**src/rtl/sevenseg_pkg.sv**
```systemverilog
// Shared constants and types for the seven-segment display formatter.
// Holds the digit-code field positions, the dash glyph, the largest
// displayable decimal value and the formatter FSM state type.
package sevenseg_pkg;

  // Digit code layout: bit6 = enable, bit5 = decimal point, bits4:0 = glyph.
  localparam int SEG_EN = 6;
  localparam int SEG_DP = 5;

  localparam logic [4:0] GLY_DASH = 5'h10;

  // Largest value that fits in eight decimal digits.
  localparam logic [31:0] MAX_DEC = 32'd99_999_999;

  localparam int NUM_DIG = 8;

  typedef enum logic [1:0] {
    ST_IDLE,
    ST_CONV,
    ST_LOAD,
    ST_OVF
  } state_e;

endpackage

```
**src/rtl/bcd_adj3.sv**
```systemverilog
// Double-dabble nibble correction: adds 3 to a BCD nibble of 5 or more so
// that the following left shift carries correctly into the next decade.
//   nib_i : BCD nibble before correction
//   nib_o : corrected nibble
module bcd_adj3 (
  input  logic [3:0] nib_i,
  output logic [3:0] nib_o
);

  assign nib_o = (nib_i >= 4'd5) ? nib_i + 4'd3 : nib_i;

endmodule

```
**src/rtl/bcd_disp_fmt.sv**
```systemverilog
// Binary-to-decimal formatter for an eight-digit seven-segment controller.
// Accepts an unsigned value over a valid/ready handshake, converts it to
// eight BCD digits with one double-dabble step per cycle, then applies
// leading-zero blanking and decimal-point placement. The digit codes are
// held until the next conversion finishes.
//   clk, rst      : clock, asynchronous active-high reset
//   valid_in      : request; value/dp_en/dp_pos valid while high
//   ready         : high in IDLE; transfer on valid_in && ready
//   value         : unsigned binary value (W bits)
//   dp_en, dp_pos : decimal point enable and digit index (0 = rightmost)
//   done          : one-cycle pulse when new digit codes appear
//   overflow      : set when the last accepted value exceeded 99_999_999
//   d7..d0        : digit codes {enable, dp, glyph[4:0]}
module bcd_disp_fmt
  import sevenseg_pkg::*;
#(
  parameter int W        = 27,
  parameter bit BLANK_LZ = 1'b1
) (
  input  logic         clk,
  input  logic         rst,
  input  logic         valid_in,
  output logic         ready,
  input  logic [W-1:0] value,
  input  logic         dp_en,
  input  logic [2:0]   dp_pos,
  output logic         done,
  output logic         overflow,
  output logic [6:0]   d7,
  output logic [6:0]   d6,
  output logic [6:0]   d5,
  output logic [6:0]   d4,
  output logic [6:0]   d3,
  output logic [6:0]   d2,
  output logic [6:0]   d1,
  output logic [6:0]   d0
);

  state_e                   state_q, state_d;
  logic [W-1:0]             bin_q, bin_d;
  logic [31:0]              bcd_q, bcd_d;
  logic [4:0]               cnt_q, cnt_d;
  logic                     dp_en_q, dp_en_d;
  logic [2:0]               dp_pos_q, dp_pos_d;
  logic [NUM_DIG-1:0][6:0]  dig_q, dig_d;
  logic                     done_q, done_d;
  logic                     ovf_q, ovf_d;

  logic [31:0]              bcd_adj;
  logic [31:0]              value_ext;
  logic [NUM_DIG-1:0][6:0]  fmt;

  // Corrected BCD register feeding the next shift.
  for (genvar g = 0; g < NUM_DIG; g++) begin : g_adj
    bcd_adj3 u_adj (
      .nib_i (bcd_q[4*g +: 4]),
      .nib_o (bcd_adj[4*g +: 4])
    );
  end

  assign value_ext = {{(32-W){1'b0}}, value};

  // Formatted codes from the finished BCD register. Scanning from the most
  // significant digit, a digit stays blank while it and everything above it
  // is zero, unless it is at or right of the decimal-point digit.
  always_comb begin
    logic       zero_above;
    logic [2:0] dp_eff;
    logic [3:0] nib;
    // NOTE: every variable gets a default before any branch, so no latch can be inferred.
    fmt        = '0;
    zero_above = 1'b1;
    dp_eff     = dp_en_q ? dp_pos_q : 3'd0;
    nib        = '0;
    for (int i = NUM_DIG - 1; i >= 0; i--) begin
      nib        = bcd_q[4*i +: 4];
      zero_above = zero_above && (nib == 4'd0);
      fmt[i][SEG_EN]  = !(BLANK_LZ && zero_above && (3'(i) > dp_eff));
      fmt[i][SEG_DP]  = dp_en_q && (dp_pos_q == 3'(i));
      fmt[i][4:0]     = {1'b0, nib};
    end
  end

  always_comb begin
    state_d  = state_q;
    bin_d    = bin_q;
    bcd_d    = bcd_q;
    cnt_d    = cnt_q;
    dp_en_d  = dp_en_q;
    dp_pos_d = dp_pos_q;
    dig_d    = dig_q;
    done_d   = 1'b0;
    ovf_d    = ovf_q;

    case (state_q)
      ST_IDLE: begin
        if (valid_in) begin
          dp_en_d  = dp_en;
          dp_pos_d = dp_pos;
          bin_d    = value;
          if (value_ext > MAX_DEC) begin
            state_d = ST_OVF;
          end else begin
            bcd_d   = '0;
            cnt_d   = 5'(W - 1);
            state_d = ST_CONV;
          end
        end
      end

      ST_CONV: begin
        {bcd_d, bin_d} = {bcd_adj, bin_q} << 1;
        cnt_d          = cnt_q - 5'd1;
        if (cnt_q == 5'd0) state_d = ST_LOAD;
      end

      ST_LOAD: begin
        dig_d   = fmt;
        ovf_d   = 1'b0;
        done_d  = 1'b1;
        state_d = ST_IDLE;
      end

      ST_OVF: begin
        for (int i = 0; i < NUM_DIG; i++) begin
          dig_d[i]         = '0;
          dig_d[i][SEG_EN] = 1'b1;
          dig_d[i][4:0]    = GLY_DASH;
        end
        ovf_d   = 1'b1;
        done_d  = 1'b1;
        state_d = ST_IDLE;
      end

      default: state_d = ST_IDLE;
    endcase
  end

  // NOTE: sequential state uses non-blocking assignments so every flop samples pre-edge values.
  always_ff @(posedge clk or posedge rst) begin
    if (rst) begin
      state_q  <= ST_IDLE;
      bin_q    <= '0;
      bcd_q    <= '0;
      cnt_q    <= '0;
      dp_en_q  <= 1'b0;
      dp_pos_q <= '0;
      dig_q    <= '0;
      done_q   <= 1'b0;
      ovf_q    <= 1'b0;
    end else begin
      state_q  <= state_d;
      bin_q    <= bin_d;
      bcd_q    <= bcd_d;
      cnt_q    <= cnt_d;
      dp_en_q  <= dp_en_d;
      dp_pos_q <= dp_pos_d;
      dig_q    <= dig_d;
      done_q   <= done_d;
      ovf_q    <= ovf_d;
    end
  end

  assign ready    = (state_q == ST_IDLE);
  assign done     = done_q;
  assign overflow = ovf_q;
  assign d7 = dig_q[7];
  assign d6 = dig_q[6];
  assign d5 = dig_q[5];
  assign d4 = dig_q[4];
  assign d3 = dig_q[3];
  assign d2 = dig_q[2];
  assign d1 = dig_q[1];
  assign d0 = dig_q[0];

endmodule

```
**config.mk**
```make
export PLATFORM = ihp-sg13g2
export DESIGN_NAME = bcd_disp_fmt
export DESIGN_NICKNAME = d
export VERILOG_FILES = /design/src/rtl/sevenseg_pkg.sv /design/src/rtl/bcd_adj3.sv /design/src/rtl/bcd_disp_fmt.sv
export SDC_FILE = /design/constraint.sdc
export NUM_CORES = 1
export LEC_CHECK = 0
export BUFFER_PORTS_ARGS = -buffer_cell sg13g2_buf_2
export CAP_MARGIN = 20
export CELL_PAD_IN_SITES_DETAIL_PLACEMENT = 2
export CELL_PAD_IN_SITES_GLOBAL_PLACEMENT = 2
export CORE_UTILIZATION = 38
export DETAILED_ROUTE_END_ITERATION = 8
export GPL_ROUTABILITY_DRIVEN = 0
export PLACE_DENSITY = 0.86
export SYNTH_ARGS = -nofsm -noshare
export SYNTH_HDL_FRONTEND = slang
export SYNTH_SLANG_ARGS = --single-unit
```
**constraint.sdc**
```tcl
create_clock -name clk -period 3 [get_ports clk]
set_input_delay 0.15 -clock clk [delete_from_list [all_inputs] [get_ports clk]]
set_output_delay 0.15 -clock clk [all_outputs]
set_load 0.05 [all_outputs]
```
**ihp-sg13g2_excerpts/config.mk**
```make
# Excerpt of ihp-sg13g2/config.mk
# A value set with ?= is a default, which the design's own settings replace.
export DONT_USE_CELLS += \
sg13g2_lgcp_1 \
sg13g2_sighold \
sg13g2_slgcp_1 \
sg13g2_dfrbp_2
export CORE_MARGIN ?= 17.5
export PLACE_DENSITY ?= 0.65
export MIN_ROUTING_LAYER    ?= Metal2
export MAX_ROUTING_LAYER    ?= Metal5
```
**ihp-sg13g2_excerpts/tech.lef**
```lef
# Excerpt of ihp-sg13g2/lef/sg13g2_tech.lef
LAYER Metal1
  TYPE ROUTING ;
  DIRECTION HORIZONTAL ;
  PITCH 0.42 ;
  WIDTH 0.16 ;
END Metal1
LAYER Metal2
  TYPE ROUTING ;
  DIRECTION VERTICAL ;
  PITCH 0.48 ;
  WIDTH 0.20 ;
END Metal2
LAYER Metal3
  TYPE ROUTING ;
  DIRECTION HORIZONTAL ;
  PITCH 0.42 ;
  WIDTH 0.20 ;
END Metal3
LAYER Metal4
  TYPE ROUTING ;
  DIRECTION VERTICAL ;
  PITCH 0.48 ;
  WIDTH 0.20 ;
END Metal4
LAYER Metal5
  TYPE ROUTING ;
  DIRECTION HORIZONTAL ;
  PITCH 0.42 ;
  WIDTH 0.20 ;
END Metal5
# Excerpt of ihp-sg13g2/lef/sg13g2_stdcell.lef
SITE CoreSite
  CLASS CORE ;
  SIZE 0.48 BY 3.78 ;
END CoreSite
```
**ihp-sg13g2_excerpts/setRC.tcl**
```tcl
# Excerpt of ihp-sg13g2/setRC.tcl
# Resistance in kohm and capacitance in pF, per um of wire. Final timing uses extracted values instead.
set_layer_rc -layer Metal2 -resistance 2.53519E-03 -capacitance 1.69121E-04
set_layer_rc -layer Metal3 -resistance 1.54329E-03 -capacitance 1.82832E-04
set_layer_rc -layer Metal4 -resistance 6.31424E-04 -capacitance 1.66454E-04
set_layer_rc -layer Metal5 -resistance 6.84051E-04 -capacitance 8.57431E-05
set_wire_rc -signal -resistance 2.07259E-03 -capacitance 1.73072E-04
set_wire_rc -clock -resistance 2.48603E-03 -capacitance 1.44812E-04
```
**ihp-sg13g2_excerpts/cells.lib**
```liberty
/* Parts of the Liberty data used for synthesis and timing (excerpt, values as in the source).
   Cells: for some kinds of gate, the type with the most total area after synthesis (run 1). Some
   cells of the worst setup path after layout (run 1) are included. Some of that path's arcs have
   their delay table, in full. The other tables are samples, cut to their first index points.
   Everything else is left out. */
/* ihp-sg13g2/lib/sg13g2_stdcell_typ_1p20V_25C.lib */
library (sg13g2_stdcell_typ_1p20V_25C) {
  delay_model : table_lookup;
  capacitive_load_unit (1,pf);
  leakage_power_unit : "1pW";
  time_unit : "1ns";
  voltage_unit : "1V";
  nom_temperature : 25;
  nom_voltage : 1.2;
  operating_conditions (sg13g2_stdcell_typ_1p20V_25C) {
    process : 1;
    temperature : 25;
    voltage : 1.2;
  }
  lu_table_template (TIMING_DELAY_7x7ds1) {
    variable_1 : input_net_transition;
    variable_2 : total_output_net_capacitance;
  }
  power_lut_template (passive_POWER_7x1ds1) {
    variable_1 : input_transition_time;
  }
  cell (sg13g2_buf_1) {
    area : 7.2576;
    pin (X) {
      direction : "output";
      function : "A";
      timing () {
        related_pin : "A";
        timing_sense : positive_unate;
        timing_type : combinational;
        cell_rise (TIMING_DELAY_7x7ds1) {
          index_1 ("0.0186, 0.0966, 0.174, 0.3294, 0.6408, 1.263, 2.5074");
          index_2 ("0.001, 0.0234, 0.039, 0.0648, 0.108, 0.18, 0.3");
          values ( \
            "0.0497009, 0.115315, 0.158891, 0.230819, 0.350969, 0.551218, 0.884669", \
            "0.0829743, 0.149228, 0.192875, 0.26469, 0.385024, 0.585176, 0.91895", \
            "0.103788, 0.170779, 0.214343, 0.286279, 0.406452, 0.606907, 0.940268", \
            "0.132908, 0.202704, 0.246186, 0.317797, 0.437829, 0.63809, 0.971759", \
            "0.172056, 0.249008, 0.292117, 0.363637, 0.483223, 0.683356, 1.01661", \
            "0.224761, 0.315172, 0.358203, 0.429152, 0.5489, 0.747993, 1.08054", \
            "0.295565, 0.406667, 0.45348, 0.525325, 0.64542, 0.845755, 1.1786" \
          );
        }
      }
    }
    pin (A) {
      direction : "input";
      capacitance : 0.00226339;
    }
  }
  cell (sg13g2_dfrbpq_1) {
    area : 48.9888;
    cell_leakage_power : 510.516;
    pin (Q) {
      direction : "output";
      function : "IQ";
    }
    pin (CLK) {
      direction : "input";
      capacitance : 0.00276968;
      internal_power () {
        rise_power (passive_POWER_7x1ds1) {
          index_1 ("0.0186, 0.0966, 0.174");
          values ( \
            "0.0110468, 0.0106605, 0.0106869" \
          );
        }
      }
    }
    pin (D) {
      direction : "input";
      capacitance : 0.00141962;
    }
    pin (RESET_B) {
      direction : "input";
      capacitance : 0.00508666;
    }
    ff (IQ,IQN) {
      clear : "RESET_B'";
      clocked_on : "CLK";
      next_state : "D";
    }
  }
  cell (sg13g2_mux2_1) {
    area : 18.144;
    cell_leakage_power : 246.339;
    pin (X) {
      direction : "output";
      function : "(!S*A0)+(S*A1)";
      timing () {
        related_pin : "A0";
        timing_sense : positive_unate;
        timing_type : combinational;
        cell_fall (TIMING_DELAY_7x7ds1) {
          index_1 ("0.0186, 0.0966, 0.174, 0.3294, 0.6408, 1.263, 2.5074");
          index_2 ("0.001, 0.0234, 0.039, 0.0648, 0.108, 0.18, 0.3");
          values ( \
            "0.0971854, 0.171616, 0.209093, 0.267538, 0.363944, 0.523848, 0.790087", \
            "0.128783, 0.204304, 0.241968, 0.300432, 0.396833, 0.557041, 0.823281", \
            "0.152721, 0.23051, 0.268471, 0.327405, 0.423886, 0.583899, 0.850116", \
            "0.188436, 0.271403, 0.310242, 0.369712, 0.466601, 0.626813, 0.893201", \
            "0.238917, 0.332161, 0.371955, 0.432103, 0.529344, 0.689808, 0.956511", \
            "0.307178, 0.415934, 0.45792, 0.520382, 0.617178, 0.778138, 1.04525", \
            "0.401057, 0.532151, 0.580746, 0.646987, 0.747363, 0.908586, 1.17439" \
          );
        }
      }
    }
    pin (A0) {
      direction : "input";
      capacitance : 0.00278055;
    }
    pin (A1) {
      direction : "input";
      capacitance : 0.00288461;
    }
    pin (S) {
      direction : "input";
      capacitance : 0.00505031;
    }
  }
  cell (sg13g2_o21ai_1) {
    area : 9.072;
    cell_leakage_power : 126.64;
    pin (Y) {
      direction : "output";
      function : "!((A1+A2)*B1)";
    }
    pin (A1) {
      direction : "input";
      capacitance : 0.00337155;
    }
    pin (A2) {
      direction : "input";
      capacitance : 0.0033406;
    }
    pin (B1) {
      direction : "input";
      capacitance : 0.00320963;
    }
  }
}
```
; Word-level counts from Yosys, hierarchy flattened
; Index checks and enable logic that the tools add are counted.
[totals]
register_bits = 128
[classes]
add_sub_neg = 9
magnitude_cmp = 16
eq_ne = 13
n_mux = 24
n_reduce_logical = 45
[op_table]
columns = op, n
row1 = $pmux 56 s2, 1
row2 = $mux 32, 2
row3 = $pmux 32 s2, 1
row4 = $pmux 27 s2, 1
row5 = $ge 4x3->1 const B, 8
row6 = $add 4x2->4 const B, 7
row7 = $logic_not 4->1, 7
row8 = $mux 4, 7
row9 = $gt 27x27->1 const B, 1
row10 = $mux 27, 1
row11 = $logic_and 1x1->1, 21
row12 = $eq 3x3->1 const B, 4
row13 = $gt 3x3->1 const A, 4
row14 = $mux 5, 2
row15 = $pmux 5 s2, 1
row16 = $logic_not 1->1, 7
row17 = $eq 3x2->1 const B, 2
row18 = $gt 2x3->1 const A, 2
row19 = $mux 2, 3
row20 = $mux 3, 2
row21 = $ne 2x2->1 const B, 3
row22 = $pmux 2 s3, 1
row23 = $reduce_and 2->1, 3
row24 = $logic_not 5->1, 1
row25 = other kinds (13), 15

; Longest topological paths before layout
; Gate-level depths: netlist (run 1).
[logic_depth]
depth_word = 10
ltp_mapped = 9
ltp_nobuf = 5

; Hierarchy
; A second synthesis (run 1) with hierarchy kept.
[hier_totals]
hier_cells = 702
area_unflattened_um2 = 11475.6
[by_module_without_submodules]
columns = mod, instances, cells_each, area_each_um2
row1 = bcd_disp_fmt, 1, 598, 10329.2
row2 = bcd_adj3, 8, 13, 143.3

; Worst setup path before layout (run 1)
; Ideal clock, no wire load.
[synth_path]
path_kind = reg-to-reg
from = register state_q[1]
to = register cnt_q[1]
setup_ns = 0.129
t_arrival_ns = 0.871
required_time_ns = 2.871
setup_slack_ns = 2.000
stages_incl_launch_ff = 5
synth_period_minus_slack_ns = 1.000
path_cell_list = dfrbpq_1 > buf_8 > nor2_1 > nand2_1 > o21ai_1
[synth_between]
elab_chain_cells = 3
word_cells_on_any_way = 7
classes_between = 3 x eq/ne / 1 x mux / 3 x reduce/logical
[synth_lines]
columns = element, line
row1 = from (decl), bcd_disp_fmt.sv:39  ; state_e state_q, state_d;
row2 = from (signal assigned), bcd_disp_fmt.sv:152  ; state_q <= state_d;
row3 = $logic_not 2->1 (*), --
row4 = named net ready, bcd_disp_fmt.sv:23  ; output logic ready,
row5 = $ne 2x2->1 (no line) / $reduce_bool 2->1 (equally long branches), --
row6 = $reduce_and 3->1 (no line), --
row7 = to (signal assigned), bcd_disp_fmt.sv:155  ; cnt_q <= cnt_d;
row8 = to (decl), bcd_disp_fmt.sv:42  ; logic [4:0] cnt_q, cnt_d;
; Mark *: on every way through the listed nets, which the timed path passes. The rest lies on a longest branch.
; A chain may end at the register's enable or synchronous reset.

; Worst setup path in the final report (run 1)
[layout_path]
from = register state_q[0]
to = register bin_q[1]
[layout_between]
elab_chain_cells = 3
word_cells_on_any_way = 6
classes_between = 2 x eq/ne / 1 x mux / 3 x reduce/logical
[layout_lines]
columns = element, line
row1 = $eq 2x1->1 / $logic_not 2->1 (equally long branches), bcd_disp_fmt.sv:95  ; case (state_q)
row2 = $reduce_bool 2->1 (no line) / $ne 2x2->1 (equally long branches), --
row3 = $reduce_and 2->1 (no line), --
row4 = to (signal assigned), bcd_disp_fmt.sv:153  ; bin_q <= bin_d;
row5 = to (decl), bcd_disp_fmt.sv:40  ; logic [W-1:0] bin_q, bin_d;
; Several ways; a longest one is shown, not always the timed one.

; Use of the excerpt's cells after synthesis (run 1)
[synth_cell_usage]
columns = cell_type, n, area_um2
row1 = dfrbpq_1, 120, 5878.7
row2 = mux2_1, 34, 616.9
row3 = o21ai_1, 64, 580.6
row4 = buf_1, 23, 166.9
row5 = other types (30), 348, 3197.0
row6 = total, 589, 10440.1

; Worst setup path after layout (run 1), arc by arc
; With extracted wires. A load is pins plus wire; the timer also models wire resistance, so a delay can differ from the table's value at that load.
[layout_launch]
path_kind = reg-to-reg
launch_clock_arrival_ns = 0.3607
[layout_path_arcs]
columns = cell_type, pins, edge_in_out, input_wire_delay_ns, input_slew_ns, fanout, load_cap_pF, cell_delay_ns
row1 = dfrbpq_1, CLK->Q, rise->rise, 0.0000, 0.0240, 6, 0.0348, 0.2557
row2 = nor2b_2, B_N->Y, rise->rise, 0.0003, 0.1464, 8, 0.0446, 0.2621
row3 = buf_1, A->X, rise->rise, 0.0004, 0.2046, 8, 0.0414, 0.2268
row4 = buf_1, A->X, rise->rise, 0.0008, 0.1741, 7, 0.0453, 0.2311
row5 = buf_1, A->X, rise->rise, 0.0013, 0.1898, 8, 0.0565, 0.2657
row6 = mux2_1, S->X, rise->fall, 0.0010, 0.2344, 1, 0.0078, 0.2252
row7 = mux2_1, A0->X, fall->fall, 0.0001, 0.0477, 1, 0.0059, 0.1254
[layout_path_end]
t_arrival_ns = 1.9564
required_time_ns = 3.2401
setup_slack_ns = 1.2838

==> results.sh, run 1 <==
export IMPL_grt_setup_unrepaired="no"
export IMPL_critPathLaunch="state_q[0]"
export IMPL_drt_wl_total_mm=25.0
export IMPL_period_needed_ns=1.72
export IMPL_nFillCells=1655
export IMPL_drt_vias_per_instance=6.38
export IMPL_wirelength_metal2_mm=14.7
export IMPL_critPathSlowestCell="buf_1"
export IMPL_cpMostUsedCell="buf_1"
export IMPL_cp_end_kind="register"
export IMPL_post_cts_setup_buffers=0
export IMPL_yosysSeqAreaShare=0.563
export IMPL_worst_pin_slew_ns=0.457
export IMPL_maxSlewViolCount=0
export IMPL_cts_tree="done"
export IMPL_clock_path_buffers=3
export IMPL_cp_num_buf_inv=3
export IMPL_cts_buffers=49
export IMPL_total_power_mw=7.60
export IMPL_layout_commonest_cell="dfrbpq_1"
export IMPL_ant_nets=0
export IMPL_coreArea_sq_um=26800
export IMPL_maxSlewHeadroom=0.818
export IMPL_gr_total_overflow=0
export IMPL_cpPeakStageDelay_ns=0.27
export IMPL_area_delta_synth_final_pct=23.2
export IMPL_firstDrtPassIters=4
export IMPL_max_cap_violations=0
export IMPL_drv_fanout=1
export IMPL_p_per_area_nw_per_um2=591
export IMPL_synth_area_sq_um=10400
export IMPL_grt_total_usage=0.0853
export IMPL_ys_types=34
export IMPL_syn_inst=589
export IMPL_drive_gt1_frac=0.206
export IMPL_crit_type="register to register"
export IMPL_die_h_microns=201
export IMPL_path_max_fanout=8
export IMPL_h_tree_depth=5
export IMPL_crit_arrival_ns=1.96
export IMPL_ctsRootBufferMaster="buf_8"
export IMPL_ys_ff_latch=120
export IMPL_num_tap_cells=0
export IMPL_cp_required_ns=3.24
export IMPL_finalSetupViolations=0
export IMPL_final_cell_mix="dfrbpq_1, buf_2, inv_1"
export IMPL_num_rows=43
export IMPL_dieArea_sq_um=40300
export IMPL_grt_pass1_vias=5307
export IMPL_hpwl_mm=18.2
export IMPL_cp_start_kind="register"
export IMPL_hp_class="input port to register"
export IMPL_hold_viol=0
export IMPL_pre_cts_slack_ns=1.35
export IMPL_setup_tns_ns=0
export IMPL_drc=0
export IMPL_yosysWarnings=1
export IMPL_metal3_length_mm=10.1
export IMPL_grt_pass1_wl_mm=39.1
export IMPL_fmax_ghz=0.583
export IMPL_port_buffers=92
export IMPL_peakVddDrop_mv=6.79
export IMPL_fin_ws_ns=1.28
export IMPL_cellLeakagePower_nw=952
export IMPL_status="finished, violations left"
export IMPL_dr_wl_metal4_microns=304
export IMPL_dr_first_iter_drc_count=225
export IMPL_cts_sinks=120
export IMPL_hp_start="value[25]"
export IMPL_critical_path_top_delay_family="buffers and inverters"
export IMPL_hold_ws_ns=0.0216
export IMPL_synth_nets=623
export IMPL_vias=4802
export IMPL_initial_core_util=0.389
export IMPL_post_drt_wl_per_cell_microns=33.2
export IMPL_fin_worst_skew_ns=0.0265
export IMPL_failed_checks="max-fanout violations"
export IMPL_antenna_found_initial=0
export IMPL_clk_pin_slew_ns=0.02
export IMPL_fp_dieW_microns=201
export IMPL_period_share=0.572
export IMPL_ios=93
export IMPL_grt_max_degree=17
export IMPL_synth_avg_cell_area_sq_um=17.7
export IMPL_worstSkewPairLatency_ns=0.39
export IMPL_nNetsFinal=781
export IMPL_antenna_cells=0
export IMPL_cp_cell_sequence="nor2b_2 -> buf_1 -> buf_1 -> buf_1 -> mux2_1 -> mux2_1"
export IMPL_r2r_start="state_q[0]"
==> cell type report <==
| class | instances | area (sq um) | area share |
|---|---|---|---|
| Inverter | 67 | 365 | 0.0284 |
| Timing Repair Buffer | 155 | 1370 | 0.106 |
| Multi-Input combinational cell | 354 | 3700 | 0.288 |
| Clock buffer | 49 | 1500 | 0.117 |
| Clock inverter | 8 | 43.5 | 0.00339 |
| Sequential cell | 120 | 5880 | 0.457 |
==> flip-flops by register name, indices dropped and copies added (netlist names), 3 cells and up <==
register	count
bcd_q	32
bin_q	27
cnt_q	5
d0	7
d1	6
d2	6
d3	6
d4	6
d5	6
d6	6
d7	6
dp_pos_q	3
==> Yosys cell counts (all sizes together) <==
cell / n / area share
nor2b: 6 / 0.0056
nand3: 18 / 0.016
nor4: 3 / 0.0042
buf: 48 / 0.047
nand4: 8 / 0.0083
inv: 67 / 0.035
nand2b: 10 / 0.0087
dfrbpq: 120 / 0.56
mux2: 34 / 0.059
xor2: 1 / 0.0014
and4: 2 / 0.0028
nand2: 34 / 0.024
and2: 11 / 0.0096
and3: 3 / 0.0036
a221oi: 2 / 0.0028
o21ai: 64 / 0.056
nand3b: 3 / 0.0036
xnor2: 8 / 0.011
a22oi: 47 / 0.049
or2: 4 / 0.0035
nor2: 43 / 0.032
nor3: 5 / 0.0050
a21o: 19 / 0.023
a21oi: 29 / 0.026
==> metal layers <==
layer | global-route usage | vias up | part of all wire
Metal2 | 0.228 | 2318 | 0.59
Metal1 | - | 2430 | -
Metal4 | 0.00166 | 0 | 0.012
Metal3 | 0.123 | 54 | 0.40
Metal5 | 0 | - | 0
==> kinds of logic (layout without fill, tap and decap cells) <==
logic type,after synthesis,after routing,synth area share
buffers and inverters,115,279,0.0824
and+or+nand+nor,150,150,0.127
muxes,34,34,0.0591
AOI/OAI and AO/OA,161,161,0.156
DFF,120,120,0.563
xor gates and xnor gates,9,9,0.0125
==> final timing paths <==
check | to | slack (ns) | cells past startpoint
setup / recovery | bin_q[1] | 1.28 | 6
hold / removal | bin_q[25] | 0.02 | 3
setup reg to reg | bin_q[1] | 1.28 | 6
hold reg to reg | bin_q[26] | 0.29 | 2
max in group asynchronous | d7[1] | 1.91 | 6
min in group asynchronous | d2[3] | 0.16 | 2
==> worst min-delay path, delay by kind of cell <==
family / cells / cell delay [ns]
AOI/OAI and AO/OA: 2 / 0.12
buffers and inverters: 1 / 0.07
==> power breakdown <==
group | switching [mW] | total, mW | internal, mW
Sequential | 0.335 | 3.34 | 3.00
Combinational | 1.29 | 2.04 | 0.749
Clock | 0.636 | 2.22 | 1.59
Total | 2.26 | 7.60 | 5.34
==> stage by stage <==
step,cells,util,instance area (sq um)
2_1_floorplan,589,-,10400
3_3_place_gp,688,0.417,11200
5_1_grt,753,0.479,12900
4_1_cts,751,0.478,12800
3_5_place_dp,688,0.417,11200
6_report,753,0.479,12900
==> repair_timing <==
| action | CTS | global route |
|---|---|---|
| hold buffers | 6 | 2 |
| resized for setup | 0 | 0 |
| endpoints found under the setup margin | 0 | 0 |
| endpoints found under the hold margin | 6 | 2 |
(Power assumes the default switching activity.)
==> run 2, diff against run 1 <==
==> constraint.sdc (replaced) <==
create_clock -name clk -period 1.8 [get_ports clk]
set_input_delay 0.09 -clock clk [delete_from_list [all_inputs] [get_ports clk]]
set_output_delay 0.09 -clock clk [all_outputs]
set_load 0.05 [all_outputs]
==> results.sh, run 2 (synthesized netlist as in run 1, its figures left out) <==
export IMPL_num_tap_cells=0
export IMPL_area_delta_synth_final_pct=25.4
export IMPL_fin_ws_ns=0.375
export IMPL_period_share=0.792
export IMPL_dieArea_sq_um=40300
export IMPL_critical_path_top_delay_family="buffers and inverters"
export IMPL_cellLeakagePower_nw=945
export IMPL_dr_first_iter_drc_count=250
export IMPL_cp_end_kind="register"
export IMPL_cp_cell_sequence="buf_1 -> o21ai_1 -> buf_1 -> mux2_1"
export IMPL_grt_max_degree=17
export IMPL_cts_buffers=49
export IMPL_cpMostUsedCell="buf_1"
export IMPL_finalSetupViolations=0
export IMPL_crit_type="register to register"
export IMPL_cts_resized=0
export IMPL_cp_required_ns=2.04
export IMPL_vias=4985
export IMPL_metal3_length_mm=10.7
export IMPL_dr_wl_metal4_microns=616
export IMPL_p_per_area_nw_per_um2=973
export IMPL_failed_checks="max-fanout violations"
export IMPL_largest_reg_flops=32
export IMPL_num_rows=43
export IMPL_hold_path_depth=3
export IMPL_ant_nets=0
export IMPL_drt_wl_total_mm=26.3
export IMPL_firstDrtPassIters=4
export IMPL_top_register="bcd_q"
export IMPL_hp_start="value[1]"
export IMPL_nNetsFinal=798
export IMPL_status="finished, violations left"
export IMPL_pre_cts_slack_ns=0.422
export IMPL_antenna_cells=0
export IMPL_reg2reg_depth=4
export IMPL_die_h_microns=201
export IMPL_r2r_end="bin_q[4]"
export IMPL_wirelength_metal2_mm=15.1
export IMPL_cpPeakStageDelay_ns=0.39
export IMPL_gr_total_overflow=0
export IMPL_ios=93
export IMPL_drt_vias_per_instance=6.47
export IMPL_drive_gt1_frac=0.205
export IMPL_critPathSlowestCell="o21ai_1"
export IMPL_initial_core_util=0.389
export IMPL_antenna_found_initial=0
export IMPL_cp_num_buf_inv=2
export IMPL_hp_class="input port to register"
export IMPL_drc=0
export IMPL_r2r_start="state_q[0]"
export IMPL_worstSkewPairLatency_ns=0.37
export IMPL_maxSlewHeadroom=0.825
export IMPL_maxSlewViolCount=0
export IMPL_drv_fanout=1
export IMPL_path_max_fanout=8
export IMPL_fp_dieW_microns=201
export IMPL_fin_worst_skew_ns=0.00604
export IMPL_grt_pass1_vias=5462
export IMPL_h_tree_depth=5
export IMPL_coreArea_sq_um=26800
export IMPL_ctsRootBufferMaster="buf_8"
export IMPL_layout_commonest_cell="dfrbpq_1"
export IMPL_post_drt_wl_per_cell_microns=34.2
export IMPL_grt_setup_unrepaired="no"
export IMPL_worst_pin_slew_ns=0.439
export IMPL_nFillCells=1635
export IMPL_cts_tree="done"
export IMPL_clk_pin_slew_ns=0.03
export IMPL_highest_layer="Metal4"
export IMPL_peakVddDrop_mv=12.7
export IMPL_reg2reg_setup_slack_ns=0.37
export IMPL_clock_path_buffers=3
export IMPL_fmax_ghz=0.702
export IMPL_final_cell_mix="dfrbpq_1, buf_2, inv_1"
export IMPL_hpwl_mm=18.4
export IMPL_period_needed_ns=1.43
export IMPL_seq_area_sq_um=5880
export IMPL_grt_pass1_wl_mm=40.7
export IMPL_setup_tns_ns=0
export IMPL_grt_total_usage=0.0890
export IMPL_cts_sinks=120
export IMPL_min_to="bin_q[1]"
export IMPL_hold_viol=0
export IMPL_port_buffers=92
export IMPL_cp_start_kind="register"
export IMPL_max_cap_violations=0
export IMPL_crit_arrival_ns=1.67
export IMPL_multi_input_area_sq_um=3700
run 2: changes by cell type in the layout (fill, tap and decap cells not counted), sizes merged:
| cell | before | now |
|---|---|---|
| buf | 196 | 201 |
| dlygate4sd3 | 8 | 20 |
run 2: power by group:
| part | total [mW] | internal, mW | switching (mW) |
|---|---|---|---|
| clock network | 3.71 | 2.64 | 1.07 |
| logic | 3.45 | 1.27 | 2.19 |
| registers | 5.58 | 5.01 | 0.572 |
| total | 12.7 | 8.92 | 3.83 |
run 2: worst max-delay path by stage:
stage                    start  endpoint  slack (ns)  cells after the start
floorplan                  rst  bcd_q[0]        0.45                      1
global placement    state_q[0]  bin_q[7]        0.48                      4
CTS                 state_q[0]  bin_q[4]        0.40                      4
detailed placement  state_q[0]  bin_q[4]        0.42                      4
global route        state_q[0]  bin_q[4]        0.26                      4
finish              state_q[0]  bin_q[4]        0.37                      4
run 2: worst register-to-register path, delay by kind of cell, from the launching register on:
kind                   cells  stage delay, ns
buffers and inverters      2            0.46
AO/OA/AOI/OAI              1            0.39
multiplexers               1            0.23
flip-flops                 1            0.22
run 2: final cells by class:
| type | count | area share |
|---|---|---|
| multi-input cells | 354 | 0.283 |
| repair buffers | 172 | 0.122 |
| clock buffers | 49 | 0.115 |
| flip-flops and latches | 120 | 0.449 |
| clock inverters | 8 | 0.00332 |
| inverters | 67 | 0.0280 |
run 2: routing by layer:
metal | GRT usage | up-vias
Metal5 | 0 | -
Metal4 | 0.00155 | 0
Metal3 | 0.128 | 85
Metal2 | 0.239 | 2435
Metal1 | - | 2465
run 2: timing repair:
item                      in CTS  in global routing
hold buffers                  20                  0
setup buffers                  0                  0
hold endpoints to repair      22                  0
run 2: through the flow:
step / util / power [mW] / area (sq um) / hold WS [ns] / std cells
after floorplan: - / 7.96 / 10400 / 0.201 / 589
after global placement: 0.418 / 8.72 / 11200 / 0.272 / 693
after detailed placement: 0.418 / 8.93 / 11200 / 0.283 / 693
after CTS: 0.488 / 12.8 / 13100 / 0.00312 / 770
after global routing: 0.488 / 13.3 / 13100 / 0.00172 / 770
final: 0.488 / 12.7 / 13100 / 0.0217 / 770
==> run 3, diff against run 2 <==
==> constraint.sdc (replaced) <==
create_clock -name clk -period 1.4 [get_ports clk]
set_input_delay 0.07 -clock clk [delete_from_list [all_inputs] [get_ports clk]]
set_output_delay 0.07 -clock clk [all_outputs]
set_load 0.05 [all_outputs]
==> results.sh, run 3 (synthesized netlist as in run 1, its figures left out) <==
export IMPL_grt_pass1_vias=5515
export IMPL_top_register="bcd_q"
export IMPL_peakVddDrop_mv=22.8
export IMPL_cp_end_kind="register"
export IMPL_h_tree_depth=5
export IMPL_final_cell_mix="dfrbpq_1, buf_2, inv_1"
export IMPL_grt_setup_unrepaired="no"
export IMPL_num_rows=43
export IMPL_grt_max_degree=17
export IMPL_highest_layer="Metal4"
export IMPL_worstSkewPairLatency_ns=0.37
export IMPL_period_needed_ns=1.31
export IMPL_vias=4945
export IMPL_antenna_found_initial=0
export IMPL_total_power_mw=16.4
export IMPL_status="finished, violations left"
export IMPL_drv_fanout=1
export IMPL_post_drt_wl_per_cell_microns=33.1
export IMPL_failed_checks="max-fanout violations"
export IMPL_area_delta_synth_final_pct=27.4
export IMPL_maxSlewHeadroom=0.836
export IMPL_ctsRootBufferMaster="buf_8"
export IMPL_instances_no_fill=783
export IMPL_fp_dieW_microns=201
export IMPL_cp_start_kind="register"
export IMPL_clock_path_buffers=3
export IMPL_placed_cell_area_sq_um=11300
export IMPL_cts_sinks=120
export IMPL_drive_gt1_frac=0.217
export IMPL_coreArea_sq_um=26800
export IMPL_utilization=0.496
export IMPL_firstDrtPassIters=4
export IMPL_num_tap_cells=0
export IMPL_placedCellCount=700
export IMPL_dr_first_iter_drc_count=232
export IMPL_cp_required_ns=1.65
export IMPL_largest_reg_flops=32
export IMPL_gr_total_overflow=0
export IMPL_grt_total_usage=0.0866
export IMPL_hpwl_mm=18.3
export IMPL_max_cap_violations=0
export IMPL_crit_arrival_ns=1.55
export IMPL_wirelength_metal2_mm=15.2
export IMPL_layout_commonest_cell="dfrbpq_1"
export IMPL_drt_wl_total_mm=25.9
export IMPL_dieArea_sq_um=40300
export IMPL_drt_vias_per_instance=6.32
export IMPL_antenna_cells=0
export IMPL_drc=0
export IMPL_ios=93
export IMPL_hold_viol=0
export IMPL_multi_input_area_sq_um=3700
export IMPL_finalInstanceArea_sq_um=13300
export IMPL_crit_type="register to register"
export IMPL_initial_core_util=0.389
export IMPL_p_per_area_nw_per_um2=1230
export IMPL_dr_wl_metal4_microns=243
export IMPL_fin_worst_skew_ns=0.00575
export IMPL_fmax_ghz=0.766
export IMPL_nNetsFinal=811
export IMPL_period_share=0.933
export IMPL_metal3_length_mm=10.4
export IMPL_worst_pin_slew_ns=0.410
export IMPL_seq_area_sq_um=5880
export IMPL_grt_pass1_wl_mm=39.8
export IMPL_reg2reg_setup_slack_ns=0.09
export IMPL_cts_tree="done"
export IMPL_port_buffers=92
export IMPL_setup_tns_ns=0
export IMPL_cts_buffers=49
export IMPL_maxSlewViolCount=0
export IMPL_nFillCells=1627
export IMPL_clk_pin_slew_ns=0.02
export IMPL_hp_class="input port to register"
export IMPL_die_h_microns=201
export IMPL_cellLeakagePower_nw=936
export IMPL_path_max_fanout=7
export IMPL_finalSetupViolations=0
export IMPL_ant_nets=0
-- run 3: cell types whose count changed in the layout (fill, tap and decap cells not counted), sizes merged --
cell / delta
dlygate4sd3: +6
buf: +7
-- run 3: power by group --
part	internal (mW)	switching, mW
Clock	3.40	1.36
Sequential	6.44	0.722
Combinational	1.69	2.78
-- run 3: repair_timing --
action / 4_1_cts / 5_1_grt
hold buffers: 24 / 2
gates resized for setup: 0 / 5
endpoints found under the hold margin: 26 / 2
setup endpoints to repair: 0 / 9
setup buffers: 0 / 0
-- run 3: final timing paths --
path,from,endpoint,cells after the start
max,state_q[0],bcd_q[17],6
min,value[8],bin_q[8],3
max reg2reg,state_q[0],bcd_q[17],6
min reg2reg,bin_q[16],bin_q[16],2
max in group asynchronous,rst,bcd_q[25],5
min in group asynchronous,rst,d0[3],3
-- run 3: final cells by class --
class	instances	area share
Clock inverter	8	0.00327
Timing Repair Buffer	185	0.136
Sequential cell	120	0.442
Multi-Input combinational cell	354	0.278
Inverter	67	0.0276
Clock buffer	49	0.113
-- run 3: worst max-delay path, stage by stage (launching register included) --
cell	delay [ns]
dfrbpq_1	0.27
nor2b_2	0.23
buf_1	0.21
buf_1	0.17
nand4_1	0.15
o21ai_1	0.07
a21o_1	0.09
-- run 3: layer usage --
metal,global-route usage,vias to the layer above
Metal4,0.000885,0
Metal1,-,2490
Metal5,0,-
Metal3,0.125,41
Metal2,0.232,2414
-- run 3: per-stage QoR --
| step | setup WS [ns] | hold WS (ns) |
|---|---|---|
| 2_1_floorplan | 0.0697 | 0.181 |
| 3_3_place_gp | 0.174 | 0.252 |
| 3_5_place_dp | 0.0747 | 0.263 |
| 4_1_cts | 0.0552 | 0.000450 |
| 5_1_grt | 0.00408 | 0.00146 |
| 6_report | 0.0942 | 0.0136 |
